==> config.mk <==
export PLATFORM = asap7
export DESIGN_NAME = svm_mem_mngr_mc
export DESIGN_NICKNAME = d
export VERILOG_FILES = /design/src/rtl/svm_mem_mngr_mc.sv
export SDC_FILE = /design/constraint.sdc
export NUM_CORES = 2
export LEC_CHECK = 0
export BUFFER_PORTS_ARGS = -buffer_cell BUFx2_ASAP7_75t_R
export CAP_MARGIN = 20
export CORE_MARGIN = 1.5
export CORE_UTILIZATION = 53
export CORNER = TC
export DETAILED_ROUTE_END_ITERATION = 8
export PLACE_DENSITY_LB_ADDON = 0.25
export SLEW_MARGIN = 20
export SYNTH_ARGS = -nofsm -noshare
export SYNTH_HDL_FRONTEND = slang
export SYNTH_SLANG_ARGS = --single-unit
==> constraint.sdc <==
# times in ps, capacitances in fF
create_clock -name clk -period 1650 [get_ports clk]
set_input_delay 412.5 -clock clk [delete_from_list [all_inputs] [get_ports clk]]
set_output_delay 412.5 -clock clk [all_outputs]
set_load 5 [all_outputs]
==> src/rtl/svm_mem_mngr_mc.sv <==
// Multi-channel SVM memory manager: wrapping per-region read pointers, split DMA bursts,
// channel-tagged responses and the ROM read-data FIFO. Optional DMA watchdog: SVM_MEM_MNGR_TIMEOUT_EN.
module svm_mem_mngr_mc #(
  parameter int NUM_CH      = 4,
  parameter int ADDR_W      = 32,
  parameter int LEN_W       = 16,
  parameter int DATA_W      = 32,
  parameter int FIFO_DEPTH  = 16,
  parameter int TIMEOUT_CYC = 1024,
  localparam int CH_W  = (NUM_CH > 1) ? $clog2(NUM_CH) : 1,
  localparam int LVL_W = $clog2(FIFO_DEPTH + 1)
) (
  input  logic                     clk,
  input  logic                     rst_n,
  input  logic                     cfg_done,
  input  logic [NUM_CH*ADDR_W-1:0] cfg_base,
  input  logic [NUM_CH*LEN_W-1:0]  cfg_len,
  input  logic                     cmd_vld,
  output logic                     cmd_rdy,
  input  logic [1:0]               cmd_op,
  input  logic [CH_W-1:0]          cmd_ch,
  input  logic [LEN_W-1:0]         cmd_len,
  output logic                     dma_req_vld,
  input  logic                     dma_req_rdy,
  output logic [ADDR_W-1:0]        dma_addr,
  output logic [ADDR_W-1:0]        dma_bytes,
  input  logic                     dma_done,
  output logic                     resp_vld,
  input  logic                     resp_rdy,
  output logic [2:0]               resp_code,
  output logic [CH_W-1:0]          resp_ch,
  output logic                     busy,
  input  logic                     fifo_push,
  input  logic [DATA_W-1:0]        fifo_din,
  input  logic                     fifo_pop,
  output logic [DATA_W-1:0]        fifo_dout,
  output logic                     fifo_full,
  output logic                     fifo_empty,
  output logic [LVL_W-1:0]         fifo_level,
  output logic                     fifo_ovf
);
  localparam int            PTR_W    = $clog2(FIFO_DEPTH);
  localparam logic [CH_W:0] NUM_CH_V = (CH_W + 1)'(NUM_CH);

  localparam logic [1:0] OP_LOAD = 2'd0, OP_SKIP = 2'd1, OP_REWIND = 2'd2;
  localparam logic [2:0] RC_LOAD = 3'd0, RC_SKIP = 3'd1, RC_REWIND = 3'd2, RC_WR = 3'd3,
                         RC_TIMEOUT = 3'd6, RC_ERR = 3'd7;

  typedef enum logic [2:0] {IDLE, WAIT_CMD, DMA_REQ, DMA_WAIT, RESP} state_e;

  state_e            state_q, state_d;
  logic [ADDR_W-1:0] base_q   [NUM_CH], base_d   [NUM_CH];
  logic [LEN_W-1:0]  lenReg_q [NUM_CH], lenReg_d [NUM_CH];
  logic [LEN_W-1:0]  off_q    [NUM_CH], off_d    [NUM_CH];
  logic [CH_W-1:0]   ch_q, ch_d;
  logic [LEN_W-1:0]  rem_q, rem_d;
  logic [2:0]        code_q, code_d;

  logic              chValid, cmdErr, timeout;
  logic [CH_W-1:0]   cmdIdx;
  logic [LEN_W-1:0]  avail, seg, skipOff, doneOff;

  // Offsets never exceed the region length, so a single conditional subtract wraps them.
  function automatic logic [LEN_W-1:0] wrapAdd(input logic [LEN_W-1:0] a, b, lim);
    logic [LEN_W:0] sum;
    sum = {1'b0, a} + {1'b0, b};
    if (sum >= {1'b0, lim}) sum = sum - {1'b0, lim};
    return sum[LEN_W-1:0];
  endfunction

  assign chValid = ({1'b0, cmd_ch} < NUM_CH_V);
  assign cmdIdx  = chValid ? cmd_ch : '0;
  assign cmdErr  = !chValid || (cmd_len > lenReg_q[cmdIdx]) ||
                   (((cmd_op == OP_LOAD) || (cmd_op == OP_SKIP)) && (cmd_len == '0));
  assign avail   = lenReg_q[ch_q] - off_q[ch_q];
  assign seg     = (rem_q < avail) ? rem_q : avail;
  assign skipOff = wrapAdd(off_q[cmdIdx], cmd_len, lenReg_q[cmdIdx]);
  assign doneOff = wrapAdd(off_q[ch_q], seg, lenReg_q[ch_q]);

`ifdef SVM_MEM_MNGR_TIMEOUT_EN
  localparam int TO_W = $clog2(TIMEOUT_CYC + 1);
  logic [TO_W-1:0] toCnt_q, toCnt_d;

  assign timeout = (state_q == DMA_WAIT) && !dma_done && (toCnt_q == TO_W'(TIMEOUT_CYC - 1));

  always_comb begin
    toCnt_d = toCnt_q;
    if (state_q == DMA_REQ)       toCnt_d = '0;
    else if (state_q == DMA_WAIT) toCnt_d = toCnt_q + TO_W'(1);
  end

  always_ff @(posedge clk) begin
    if (!rst_n) toCnt_q <= '0;
    else        toCnt_q <= toCnt_d;
  end
`else
  assign timeout = 1'b0;
`endif

  always_ff @(posedge clk) begin
    if (!rst_n) state_q <= IDLE;
    else        state_q <= state_d;
  end

  always_comb begin
    state_d = state_q;
    case (state_q)
      IDLE:     if (cfg_done) state_d = WAIT_CMD;
      WAIT_CMD: if (cmd_vld) state_d = (cmdErr || (cmd_op != OP_LOAD)) ? RESP : DMA_REQ;
      DMA_REQ:  if (dma_req_rdy) state_d = DMA_WAIT;
      DMA_WAIT: begin
        if (dma_done)     state_d = (rem_q != seg) ? DMA_REQ : RESP;
        else if (timeout) state_d = RESP;
      end
      RESP:     if (resp_rdy) state_d = WAIT_CMD;
      default:  state_d = IDLE;
    endcase
  end

  always_comb begin
    cmd_rdy     = 1'b0;
    dma_req_vld = 1'b0;
    dma_addr    = '0;
    dma_bytes   = '0;
    resp_vld    = 1'b0;
    resp_code   = '0;
    resp_ch     = '0;
    busy        = (state_q != IDLE) && (state_q != WAIT_CMD);
    case (state_q)
      WAIT_CMD: cmd_rdy = 1'b1;
      DMA_REQ: begin
        dma_req_vld = 1'b1;
        dma_addr    = base_q[ch_q] + (ADDR_W'(off_q[ch_q]) << 2);
        dma_bytes   = ADDR_W'(seg) << 2;
      end
      RESP: begin
        resp_vld  = 1'b1;
        resp_code = code_q;
        resp_ch   = ch_q;
      end
      default: ;
    endcase
  end

  // Region table, per-channel offsets and the in-flight command.
  always_comb begin
    base_d   = base_q;
    lenReg_d = lenReg_q;
    off_d    = off_q;
    ch_d     = ch_q;
    rem_d    = rem_q;
    code_d   = code_q;
    case (state_q)
      IDLE: if (cfg_done) begin
        for (int c = 0; c < NUM_CH; c++) begin
          base_d[c]   = cfg_base[c*ADDR_W +: ADDR_W];
          lenReg_d[c] = cfg_len[c*LEN_W +: LEN_W];
          off_d[c]    = '0;
        end
      end
      WAIT_CMD: if (cmd_vld) begin
        ch_d  = cmd_ch;
        rem_d = cmd_len;
        if (cmdErr) code_d = RC_ERR;
        else begin
          case (cmd_op)
            OP_LOAD:   code_d = RC_LOAD;
            OP_SKIP:   begin off_d[cmdIdx] = skipOff; code_d = RC_SKIP; end
            OP_REWIND: begin off_d[cmdIdx] = '0;      code_d = RC_REWIND; end
            default:   code_d = RC_WR;
          endcase
        end
      end
      DMA_WAIT: begin
        if (dma_done) begin
          off_d[ch_q] = doneOff;
          rem_d       = rem_q - seg;
          code_d      = RC_LOAD;
        end else if (timeout) begin
          code_d = RC_TIMEOUT;
        end
      end
      default: ;
    endcase
  end

  always_ff @(posedge clk) begin
    if (!rst_n) begin
      base_q   <= '{default: '0};
      lenReg_q <= '{default: '0};
      off_q    <= '{default: '0};
      ch_q     <= '0;
      rem_q    <= '0;
      code_q   <= '0;
    end else begin
      base_q   <= base_d;
      lenReg_q <= lenReg_d;
      off_q    <= off_d;
      ch_q     <= ch_d;
      rem_q    <= rem_d;
      code_q   <= code_d;
    end
  end

  // ROM read-data FIFO; a pop frees the slot a same-cycle push needs when full.
  logic [DATA_W-1:0] mem [FIFO_DEPTH];
  logic [PTR_W-1:0]  wrPtr_q, rdPtr_q;
  logic [LVL_W-1:0]  level_q;
  logic              ovf_q, doPush, doPop;

  assign fifo_full  = (level_q == LVL_W'(FIFO_DEPTH));
  assign fifo_empty = (level_q == '0);
  assign fifo_level = level_q;
  assign fifo_ovf   = ovf_q;
  assign fifo_dout  = fifo_empty ? '0 : mem[rdPtr_q];
  assign doPop      = fifo_pop && !fifo_empty;
  assign doPush     = fifo_push && (!fifo_full || doPop);

  always_ff @(posedge clk) begin
    if (doPush) mem[wrPtr_q] <= fifo_din;
  end

  always_ff @(posedge clk) begin
    if (!rst_n) begin
      wrPtr_q <= '0;
      rdPtr_q <= '0;
      level_q <= '0;
      ovf_q   <= 1'b0;
    end else begin
      if (doPush) wrPtr_q <= wrPtr_q + PTR_W'(1);
      if (doPop)  rdPtr_q <= rdPtr_q + PTR_W'(1);
      case ({doPush, doPop})
        2'b10:   level_q <= level_q + LVL_W'(1);
        2'b01:   level_q <= level_q - LVL_W'(1);
        default: ;
      endcase
      if (fifo_push && fifo_full && !doPop) ovf_q <= 1'b1;
    end
  end
endmodule
==> asap7_excerpts/config.mk <==
# From asap7/config.mk (excerpt)
# A value set with ?= is a default, which the design's own settings replace.
export DONT_USE_CELLS          = *x1p*_ASAP7* *xp*_ASAP7*
export DONT_USE_CELLS          += SDF* ICG*
export PLACE_DENSITY ?= 0.60
export MIN_ROUTING_LAYER       ?= M2
export MIN_CLK_ROUTING_LAYER   ?= M4
export MAX_ROUTING_LAYER       ?= M7
==> asap7_excerpts/tech.lef <==
# From asap7/lef/asap7_tech_1x_201209.lef (excerpt)
LAYER M1
  TYPE ROUTING ;
  DIRECTION VERTICAL ;
  PITCH 0.036 ;
  WIDTH 0.018 ;
END M1
LAYER M2
  TYPE ROUTING ;
  DIRECTION HORIZONTAL ;
  WIDTH 0.018 ;
  PITCH 0.045 0.036 ;
END M2
LAYER M3
  TYPE ROUTING ;
  DIRECTION VERTICAL ;
  PITCH 0.036 ;
  WIDTH 0.018 ;
END M3
LAYER M4
  TYPE ROUTING ;
  DIRECTION HORIZONTAL ;
  PITCH 0.048 ;
  WIDTH 0.024 ;
END M4
LAYER M5
  TYPE ROUTING ;
  DIRECTION VERTICAL ;
  PITCH 0.048 ;
  WIDTH 0.024 ;
END M5
LAYER M6
  TYPE ROUTING ;
  DIRECTION HORIZONTAL ;
  PITCH 0.064 ;
  WIDTH 0.032 ;
END M6
LAYER M7
  TYPE ROUTING ;
  DIRECTION VERTICAL ;
  PITCH 0.064 ;
  WIDTH 0.032 ;
  TYPE ROUTING ;
  DIRECTION VERTICAL ;
END M7
# From asap7/lef/asap7sc7p5t_28_R_1x_220121a.lef (excerpt)
SITE asap7sc7p5t
  CLASS CORE ;
  SIZE 0.054 BY 0.270 ;
END asap7sc7p5t
==> asap7_excerpts/setRC.tcl <==
# From asap7/setRC.tcl (excerpt)
# Resistance in kohm and capacitance in fF, per um of wire. Final timing uses extracted values instead.
set_layer_rc -layer M2 -resistance 4.62311E-02 -capacitance 1.84542E-01
set_layer_rc -layer M3 -resistance 3.63251E-02 -capacitance 1.53955E-01
set_layer_rc -layer M4 -resistance 2.03083E-02 -capacitance 1.89434E-01
set_layer_rc -layer M5 -resistance 1.93005E-02 -capacitance 1.71593E-01
set_layer_rc -layer M6 -resistance 1.18619E-02 -capacitance 1.76146E-01
set_layer_rc -layer M7 -resistance 1.25311E-02 -capacitance 1.47030E-01
set_wire_rc -signal -resistance 3.23151E-02 -capacitance 1.73323E-01
set_wire_rc -clock -resistance 5.13971E-02 -capacitance 1.44549E-01
==> asap7_excerpts/cells.lib <==
/* An excerpt, not the whole library; the values are those that the flow read. It holds, for a
   selection of cell families, the type with the most instances after synthesis. Some cells of the
   worst setup path after synthesis are included. Delay tables are given for some arcs of that path,
   cut to the rows and columns near its slews and loads. Where several tables fit an arc's edges,
   the slowest sets its delay; tables that set no delay on this path are left out. Further tables
   are examples, with their first few index points only. All files have the units and conditions of
   the first. Other cells, attributes and tables are omitted. */
/* asap7/lib/NLDM/asap7sc7p5t_AO_RVT_TT_nldm_211120.lib.gz */
library (asap7sc7p5t_AO_RVT_TT_nldm_211120) {
  delay_model : table_lookup;
  capacitive_load_unit (1,ff);
  leakage_power_unit : "1pW";
  time_unit : "1ps";
  voltage_unit : "1V";
  nom_temperature : 25;
  nom_voltage : 0.7;
  operating_conditions (PVT_0P7V_25C) {
    process : 1;
    temperature : 25;
    voltage : 0.7;
  }
  power_lut_template (power_template_7x7_x1) {
    variable_1 : input_transition_time;
    variable_2 : total_output_net_capacitance;
  }
  cell (AO21x1_ASAP7_75t_R) {
    area : 0.08748;
    leakage_power () {
      value : 121.333;
    }
    pin (Y) {
      direction : output;
      function : "(A1 * A2) + (B)";
      internal_power () {
        related_pin : "B";
        when : "(!A1 * !A2)";
        rise_power (power_template_7x7_x1) {
          index_1 ("5, 10, 20");
          index_2 ("0.72, 1.44");
          values ( \
            "0.101072, 0.105126", \
            "0.096912, 0.100737", \
            "0.092836, 0.0960597" \
          );
        }
      }
    }
    pin (A1) {
      direction : input;
      capacitance : 0.556025;
      rise_capacitance : 0.556025;
      fall_capacitance : 0.547479;
    }
    pin (A2) {
      direction : input;
      capacitance : 0.57002;
      rise_capacitance : 0.57002;
      fall_capacitance : 0.56961;
    }
    pin (B) {
      direction : input;
      capacitance : 0.570737;
      rise_capacitance : 0.56451;
      fall_capacitance : 0.570737;
    }
  }
}
/* asap7/lib/NLDM/asap7sc7p5t_INVBUF_RVT_TT_nldm_220122.lib.gz */
library (asap7sc7p5t_INVBUF_RVT_TT_nldm_211120) {
  lu_table_template (delay_template_7x7_x1) {
    variable_1 : input_net_transition;
    variable_2 : total_output_net_capacitance;
  }
  cell (BUFx2_ASAP7_75t_R) {
    area : 0.0729;
    pin (Y) {
      direction : output;
      function : "A";
      timing () {
        related_pin : "A";
        timing_sense : positive_unate;
        timing_type : combinational;
        cell_rise (delay_template_7x7_x1) {
          index_1 ("5, 10, 20, 40, 80, 160");
          index_2 ("5.76, 11.52");
          values ( \
            "26.5415, 38.1179", \
            "28.3809, 39.8884", \
            "31.5351, 43.0399", \
            "37.1229, 48.6769", \
            "44.615, 56.2311", \
            "54.6971, 66.3408" \
          );
        }
      }
    }
    pin (A) {
      direction : input;
      capacitance : 0.534279;
      rise_capacitance : 0.534279;
      fall_capacitance : 0.53423;
    }
  }
}
/* asap7/lib/NLDM/asap7sc7p5t_OA_RVT_TT_nldm_211120.lib.gz */
library (asap7sc7p5t_OA_RVT_TT_nldm_211120) {
  lu_table_template (delay_template_7x7_x1) {
    variable_1 : input_net_transition;
    variable_2 : total_output_net_capacitance;
  }
  cell (OAI21x1_ASAP7_75t_R) {
    area : 0.11664;
    pin (Y) {
      direction : output;
      function : "(!A1 * !A2) + (!B)";
      timing () {
        related_pin : "A2";
        timing_sense : negative_unate;
        timing_type : combinational;
        cell_fall (delay_template_7x7_x1) {
          index_1 ("10, 20, 40");
          index_2 ("1.44, 2.88");
          values ( \
            "11.2579, 15.4091", \
            "13.4981, 17.8524", \
            "16.9359, 21.9755" \
          );
        }
      }
    }
    pin (A1) {
      direction : input;
      capacitance : 1.1124;
      rise_capacitance : 1.1124;
      fall_capacitance : 1.09705;
    }
    pin (A2) {
      direction : input;
      capacitance : 0.952497;
      rise_capacitance : 0.952497;
      fall_capacitance : 0.952422;
    }
    pin (B) {
      direction : input;
      capacitance : 1.25069;
      rise_capacitance : 1.24855;
      fall_capacitance : 1.25069;
    }
  }
}
/* asap7/lib/NLDM/asap7sc7p5t_SEQ_RVT_TT_nldm_220123.lib */
library (asap7sc7p5t_SEQ_RVT_TT_nldm_220123) {
  power_lut_template (passive_power_template_7x1) {
    variable_1 : input_transition_time;
  }
  cell (DFFHQNx1_ASAP7_75t_R) {
    area : 0.2916;
    leakage_power () {
      value : 229.737;
    }
    pin (QN) {
      direction : output;
      function : "IQN";
    }
    pin (CLK) {
      direction : input;
      capacitance : 0.474736;
      rise_capacitance : 0.474467;
      fall_capacitance : 0.474736;
      internal_power () {
        when : "(!D * !QN)";
        fall_power (passive_power_template_7x1) {
          index_1 ("5, 10");
          values ( \
            "0.573837, 0.570405" \
          );
        }
      }
    }
    pin (D) {
      direction : input;
      capacitance : 0.558822;
      rise_capacitance : 0.558822;
      fall_capacitance : 0.555706;
    }
    ff (IQN,IQNN) {
      clocked_on : "CLK";
      next_state : "!D";
    }
  }
}
/* asap7/lib/NLDM/asap7sc7p5t_SIMPLE_RVT_TT_nldm_211120.lib.gz */
library (asap7sc7p5t_SIMPLE_RVT_TT_nldm_211120) {
  lu_table_template (delay_template_7x7_x1) {
    variable_1 : input_net_transition;
    variable_2 : total_output_net_capacitance;
  }
  cell (MAJx2_ASAP7_75t_R) {
    area : 0.13122;
    pin (Y) {
      direction : output;
      function : "(A * B) + (A * C) + (B * C)";
      timing () {
        related_pin : "C";
        timing_sense : positive_unate;
        timing_type : combinational;
        when : "(!A * B)";
        cell_fall (delay_template_7x7_x1) {
          index_1 ("10, 20, 40");
          index_2 ("1.44, 2.88");
          values ( \
            "28.7274, 32.2831", \
            "31.6061, 35.1627", \
            "36.8218, 40.3671" \
          );
        }
      }
    }
    pin (A) {
      direction : input;
      capacitance : 0.597618;
      rise_capacitance : 0.597254;
      fall_capacitance : 0.597618;
    }
    pin (B) {
      direction : input;
      capacitance : 1.12771;
      rise_capacitance : 1.11877;
      fall_capacitance : 1.12771;
    }
    pin (C) {
      direction : input;
      capacitance : 0.95901;
      rise_capacitance : 0.95901;
      fall_capacitance : 0.958178;
    }
  }
  cell (NAND2x1_ASAP7_75t_R) {
    area : 0.08748;
    leakage_power () {
      value : 91.2355;
    }
    pin (Y) {
      direction : output;
      function : "(!A) + (!B)";
      timing () {
        related_pin : "A";
        timing_sense : negative_unate;
        timing_type : combinational;
        cell_fall (delay_template_7x7_x1) {
          index_1 ("20, 40");
          index_2 ("0.72, 1.44");
          values ( \
            "10.6367, 13.1409", \
            "13.2224, 16.3091" \
          );
        }
      }
    }
    pin (A) {
      direction : input;
      capacitance : 0.990183;
      rise_capacitance : 0.990183;
      fall_capacitance : 0.953971;
    }
    pin (B) {
      direction : input;
      capacitance : 0.990331;
      rise_capacitance : 0.988843;
      fall_capacitance : 0.990331;
    }
  }
}
# After elaboration in Yosys (flattened, before gate mapping)
# Memory sizes are Yosys's and may differ from the RTL's. A register that Yosys moved wholly into a read port is not among the register bits.
# Index checks and enable logic that the tools add are counted.
# op_classes
n_lt_le_gt_ge	8
bitwise_logic	4
n_reduce_logical	29
n_mux	59
eq_ne	18
addsub	11
# op_table
cell	count
64-bit two-way mux	4
16-bit two-way mux	15
64-bit one-hot mux with 3 select lines	1
16-bit binary-select mux with 2-bit select	4
64-bit bitwise mux	2
32-bit two-way mux	4
64-bit one-hot mux with 2 select lines	1
64-bit bitwise AND	1
32-bit binary-select mux with 2-bit select	1
16-bit demux with 2-bit select	2
64-bit inverter	1
16-bit subtractor	4
16-bit by 16-bit adder with 17-bit output	2
17-bit by 16-bit >= comparator with 1-bit output	2
3-bit two-way mux	11
32-bit by 18-bit adder with 32-bit output	1
16-bit one-hot mux with 2 select lines	1
18-bit two-way mux	1
16-bit > comparator	1
16-bit zero test	1
16-bit < comparator	1
16-bit != test	1
3-bit one-hot mux with 5 select lines	1
2-bit != test (second input constant)	6
other kinds (32)	60
# word_totals
n_memories	1
ram_bits	512
register_bits	294
inputBits	253
# memory_table
name	words	word_bits	rd	rd_ports_with_merged_regs	write_ports	line_no	text
mem	16	32	1	1	1	206	logic [DATA_W-1:0] mem [FIFO_DEPTH];

# Depth between registers and ports, before layout
# logic_depth
word_depth	13
depth_mapped	40

# Worst setup path after synthesis
# Ideal clock, no wire load.
# synth_timing
kind	input to register
start	in cmd_ch[0]
end	reg off_q[53] (netlist bit)
path_buffers	11
path_slack_ps	6.6
setup_time_ps	20.7
path_stages	38
t_required_ps	1629.3
arrival_ps	1622.7
path_cell_list	BUFx2 > BUFx2 > BUFx2 > BUFx2 > BUFx2 > BUFx2 > BUFx2 > BUFx2 > BUFx2 > BUFx2 > NAND2x1 > OA211x2 > AO21x1 > FAx1 > FAx1 > INVx1 > FAx1 > FAx1 > (+2 left out) > MAJx2 > MAJx2 > MAJx2 > MAJx2 > MAJx2 > MAJx2 > MAJx2 > MAJx2 > MAJx2 > MAJx2 > MAJx2 > NAND2x1 > BUFx2 > AND3x1 > OAI21x1 > OA211x2 > AO221x1 > AOI21x1
# synth_via
elab_chain_len	12
elab_cells_between_ends	27
classes_between	add/sub: 2; order compare: 4; eq/ne: 1; mux: 14; bitwise: 3; reduce/logical: 3
# synth_rtl
item	line_no	text
start, declared	21	input logic [CH_W-1:0] cmd_ch,
2-bit inverter with 3-bit output (implied by the code) (*)	--	
16-bit binary-select mux with 2-bit select	77	assign skipOff = wrapAdd(off_q[cmdIdx], cmd_len, lenReg_q[cmdIdx]);
16-bit two-way mux (implied by the code) (2 in a row)	77	
16-bit by 16-bit adder with 17-bit output	66	sum = {1'b0, a} + {1'b0, b};
16-bit subtractor / 17-bit by 16-bit >= comparator with 1-bit output (equally long branches)	67	if (sum >= {1'b0, lim}) sum = sum - {1'b0, lim};
16-bit two-way mux	67	
64-bit bitwise mux	168	OP_SKIP: begin off_d[cmdIdx] = skipOff; code_d = RC_SKIP; end
64-bit one-hot mux with 2 select lines	166	case (cmd_op)
64-bit two-way mux	164	if (cmdErr) code_d = RC_ERR;
64-bit two-way mux	161	WAIT_CMD: if (cmd_vld) begin
64-bit one-hot mux with 3 select lines	153	case (state_q)
end signal, assigned	191	off_q <= '{default: '0};
end signal, assigned	198	off_q <= off_d;
end, declared	54	logic [LEN_W-1:0] off_q [NUM_CH], off_d [NUM_CH];
# Mark *: on every way between the ends. The rest lies on a longest branch, timed or not. The select of a mux whose other input is x is not followed.
# A chain may end at the register's enable or synchronous reset.

# Final worst setup path
# layout_timing
start	reg ch_q[0]
end	out dma_bytes[13]
# layout_via
elab_chain_len	8
elab_cells_between_ends	11
classes_between	add/sub: 1; order compare: 1; mux: 8; bitwise: 1
# layout_rtl
item	line_no	text
start, declared	55	logic [CH_W-1:0] ch_q, ch_d;
start signal, assigned	199	ch_q <= ch_d;
2-bit inverter with 3-bit output (implied by the code) (*)	75	assign avail = lenReg_q[ch_q] - off_q[ch_q];
16-bit binary-select mux with 2-bit select	75	
16-bit two-way mux (implied by the code) (2 in a row)	75	
16-bit subtractor (*)	75	
16-bit < comparator	76	assign seg = (rem_q < avail) ? rem_q : avail;
16-bit two-way mux (*)	76	
18-bit two-way mux (*)	129	case (state_q)
end, declared	26	output logic [ADDR_W-1:0] dma_bytes,
# Marks and branches as above.

# The excerpt's cells in the synthesized netlist
# synth_cell_usage
cell_type	count	area_um2
DFFHQNx1	810	236.196
AO21x1	757	66.222
NAND2x1	678	59.311
BUFx2	470	34.263
MAJx2	106	13.909
OAI21x1	78	9.098
types not in the excerpt (43)	3161	316.911
total	6060	735.911

# Cell delays on the worst setup path before layout
# Ideal clock, no wire load.
# synth_path_start
kind	input to register
port_arrival_ps	412.5
# synth_arcs
cell_type	arc	edges	input_slew_ps	output_load_fF	arc_delay_ps
BUFx2	A->Y	rise->rise	0.0	6.91	27.0
BUFx2	A->Y	rise->rise	33.8	6.54	37.0
BUFx2	A->Y	rise->rise	32.6	6.99	37.5
BUFx2	A->Y	rise->rise	34.5	7.13	38.3
BUFx2	A->Y	rise->rise	35.1	7.06	38.4
BUFx2	A->Y	rise->rise	34.9	7.48	39.1
BUFx2	A->Y	rise->rise	36.7	7.12	38.9
BUFx2	A->Y	rise->rise	35.1	7.05	38.3
BUFx2	A->Y	rise->rise	34.8	6.81	37.8
BUFx2	A->Y	rise->rise	33.8	6.99	37.9
NAND2x1	A->Y	rise->fall	34.5	0.39	11.2
OA211x2	B->Y	fall->fall	11.9	0.57	35.0
(+14 left out)	--	--	--	--	--
MAJx2	C->Y	fall->fall	14.3	0.96	28.8
MAJx2	C->Y	fall->fall	10.7	1.92	30.1
MAJx2	C->Y	fall->fall	14.2	0.96	28.8
MAJx2	C->Y	fall->fall	12.4	1.79	30.3
MAJx2	C->Y	fall->fall	13.5	2.64	32.7
NAND2x1	B->Y	fall->rise	16.7	4.17	26.6
BUFx2	A->Y	rise->rise	45.2	7.04	40.7
AND3x1	B->Y	rise->rise	35.0	0.95	30.5
OAI21x1	A2->Y	rise->fall	15.3	1.98	14.0
OA211x2	A2->Y	fall->fall	26.4	1.04	36.8
AO221x1	B1->Y	fall->fall	14.2	1.13	31.3
AOI21x1	B->Y	fall->rise	15.1	0.56	12.6
# synth_capture
arrival_ps	1622.7
t_required_ps	1629.3
path_slack_ps	6.6

==> impl_results.md <==
* Sinks on Clock Net at 810
* Global placer's final weighted congestion at about 0.65
* Detail Placement HPWL at 13200 um
* M3 Routed Length at 9400 um
* Unrepaired setup endpoints after global routing: false
* Final Net Count at between 6k and 7k
* Antenna fix cells at 0
* Number of buffers inserted during clock tree synthesis at 46
* Clock slew at the register clock pins of the worst setup and hold paths at 18 ps
* Fraction of final layout cells with drive strength greater than 1 at 0.324
* Global route overflow at 0
* Skew final at 14.6 ps
* Unique masters post-synth at 49
* Filler cell count in the final layout at 7288
* Remaining design rule violation count at 0
* Via count at 55.2k
* Wire length of the first global-routing pass at 28100 um
* Reg-to-Reg End: off_q[30]
* Number of violations reported at the end of detailed-routing iteration 0 at 1695
* Share of flip-flops with an asynchronous set or reset at 0
* Most common cell after layout, fill and taps aside: DFFHQNx1
* Launching element of the worst setup path: ch_q[0]
* Critical Path Sink Type: output port
* Area occupied by multi-input gates at 441 um2
* Category of the most critical setup path: reg -> out
* Number of max-cap violations at 0
* Number of buffers between clock root and the deepest sink at 3
* Chip Width at 40.3 um
* Worst-Skew Late Latency at about 110 ps
* Synth Warn # at 1
* Pin count of the biggest net entering global routing at 193
* Wl on M2 at 6760 um
* I/O pin total at 366
* Maximum clock rate at 0.638 GHz
* Root Driver: BUFx8
* Sort of element at the start of the critical path: flop
* Count of instances resized after the clock tree is built at 0
* Post-synthesis compound-gate area fraction at 0.287
* Ratio of total power to cell area at 5070 nW/um2
* Full die area at approximately 1600 um2
* P&R area growth vs syn at 3.83%
* Fin util at 0.555
* Shortest clock period the worst path allows after layout at 1568 ps
* Height of the die at 40.3 um
* Commonest cells after routing, fill and taps aside: DFFHQNx1, AO21x1, NAND2x1, OA211x2, NOR2x1
* Worst Max-Slew Pin Slew at 277 ps
* Average detailed-routed wire length per instance at 3.05 um
* Clock tree from TritonCTS: built
* Largest family of logic cells by synthesized area: compound AO/OA/AOI/OAI gates
* Synthesized-area fraction occupied by adder cells at 0.0233
* Area of the placeable core at 1380 um2
* Final count of hold timing violations at 0
* Arrival time reported for the critical path endpoint at 1156 ps
* Final Cycle Share at 0.950
* Via-to-Cell Ratio at approximately 8.6
* Smallest hold slack at 65.1 ps
* Share of synthesized cell area in and, or, nand and nor gates at 0.250
* Netlist Area Pre-Place at ~740 um2
* Global routing usage summed across all routing layers at 0.138
* End point of the critical path: dma_bytes[13]
* Number of nets still failing antenna checks after routing at 0
* Hold Buf Count CTS at 0
* # Post-CTS Setup Buffers at 0
* Register-to-Register Path Depth at 27
* Result of the run: finished, final reports clean
* Setup violators final at 0
* Maximum fanout along the worst path at 51
* Flip-flop and latch count after synthesis at 810
* Max-slew headroom at the worst pin at 0.134
* Initial standard-cell utilization of the core at 0.535
* Total M4 wirelength after detailed routing at 2610 um
* H-Tree Level Count at 2
* Setup total negative slack at 0 ps
* Xor and xnor fraction of the mapped netlist area at 0.0398
* CP Data Required Time at 1238 ps
* Reg-to-reg setup timing slack at 162 ps
* FP Rows at 137
* Average cell area after synthesis at 0.121 um2
* Number of port buffers at 349
* Leakage component of the power at about 670 nW
* Reg area at approximately 240 um2
* Sequential element share of the synthesized area at 0.321
* Main synth FF type: DFFHQNx1
* Startpoint of the most critical register-to-register path: ch_q[0]
* Final max-slew violation count at 0
* Total routed wirelength at 19500 um
* Detailed-router iteration count before antenna repair at 6
* Via count of the first global-routing pass at 46.8k
* Type of the tightest min-delay check: reg -> reg
* Maximum vdd drop at 0.00319 V
* Post-synthesis cell count at 6060
==> metal layers <==
metal  share of wire  vias to the layer above  track usage
M7                 0                        -    0.0000684
M1                 -                    20700            -
M2              0.35                    29900        0.310
M6          0.000051                        0            0
M5             0.039                        2       0.0329
M3              0.48                     4053        0.282
M4              0.13                      509       0.0451
==> cells in the mapped netlist, types with 58 or more instances <==
library cell	instances	area, um2
BUFx2	470	34.3
NOR2x1	585	51.2
OA211x2	635	74.1
INVx1	472	20.6
OAI21x1	78	9.10
DFFHQNx1	810	236
OR2x2	94	8.22
XNOR2x2	147	23.6
OA21x2	141	14.4
AND3x1	191	16.7
NAND2x1	678	59.3
AOI21x1	58	6.77
OR3x1	222	19.4
AND2x2	207	18.1
AO21x1	757	66.2
MAJx2	106	13.9
==> power breakdown <==
| group | switching [mW] | internal, mW |
|---|---|---|
| logic | 1.31 | 1.14 |
| registers | 0.135 | 0.821 |
| clock network | 0.219 | 0.250 |
| total | 1.66 | 2.21 |
==> logic make-up after synthesis <==
group | count (synthesis)
other cells | 1
fa+ha+maj | 122
buf+inv | 975
xor+xnor | 182
simple gates | 2070
flops | 810
compound gates | 1900
==> critical path, stage by stage (launching register included) <==
cell      delay (ps)
DFFHQNx3         125
INVx4             97
AO211x2           62
OA221x2           29
FAx1             114
MAJx2             62
MAJx2             33
MAJx2             33
OR5x1             53
AND3x1            28
OR5x1            105
NAND2x1           96
BUFx3             56
OA21x2            46
NOR2x1            18
BUFx2             34
==> registers in the layout, indices dropped and copies added, names as in the netlist, named ones only <==
signal and cells:
wrPtr_q 4, code_q 3, rem_q 16, off_q 64
fifo_ovf 1, ch_q 2, state_q 3, lenReg_q 64
base_q 128, mem 512, fifo_level 5, rdPtr_q 4
==> per-stage QoR <==
step | power (mW) | area, um2 | setup WS (ps) | instances
final | 3.87 | 764 | 81.9 | 6410
after global routing | 3.97 | 764 | 48.4 | 6410
after CTS | 3.84 | 762 | 99.5 | 6405
after detailed placement | 3.37 | 741 | 183 | 6321
after global placement | 3.36 | 741 | 193 | 6321
after floorplan | 3.06 | 737 | 6.62 | 6075
==> cell type report <==
| class | instances | area share |
|---|---|---|
| multi-input combinational | 4274 | 0.578 |
| sequential | 810 | 0.309 |
| timing repair buffer | 408 | 0.0434 |
| inverter | 475 | 0.0274 |
| clock buffer | 72 | 0.0251 |
| tap | 343 | 0.0131 |
| clock inverter | 12 | 0.00317 |
| tie | 16 | 0.000916 |
==> worst min path at each step <==
stage                           start  slack, ps  cells after the start     endpoint
after floorplan            mem[15][0]         64                      2   mem[15][0]
after global placement    mem[15][13]         65                      2  mem[15][13]
after detailed placement  mem[15][28]         65                      2  mem[15][28]
after CTS                 mem[15][12]         65                      2  mem[15][12]
after global routing      mem[15][23]         66                      2  mem[15][23]
final                     mem[15][23]         65                      2  mem[15][23]
Power figures use the tool's default switching activity.
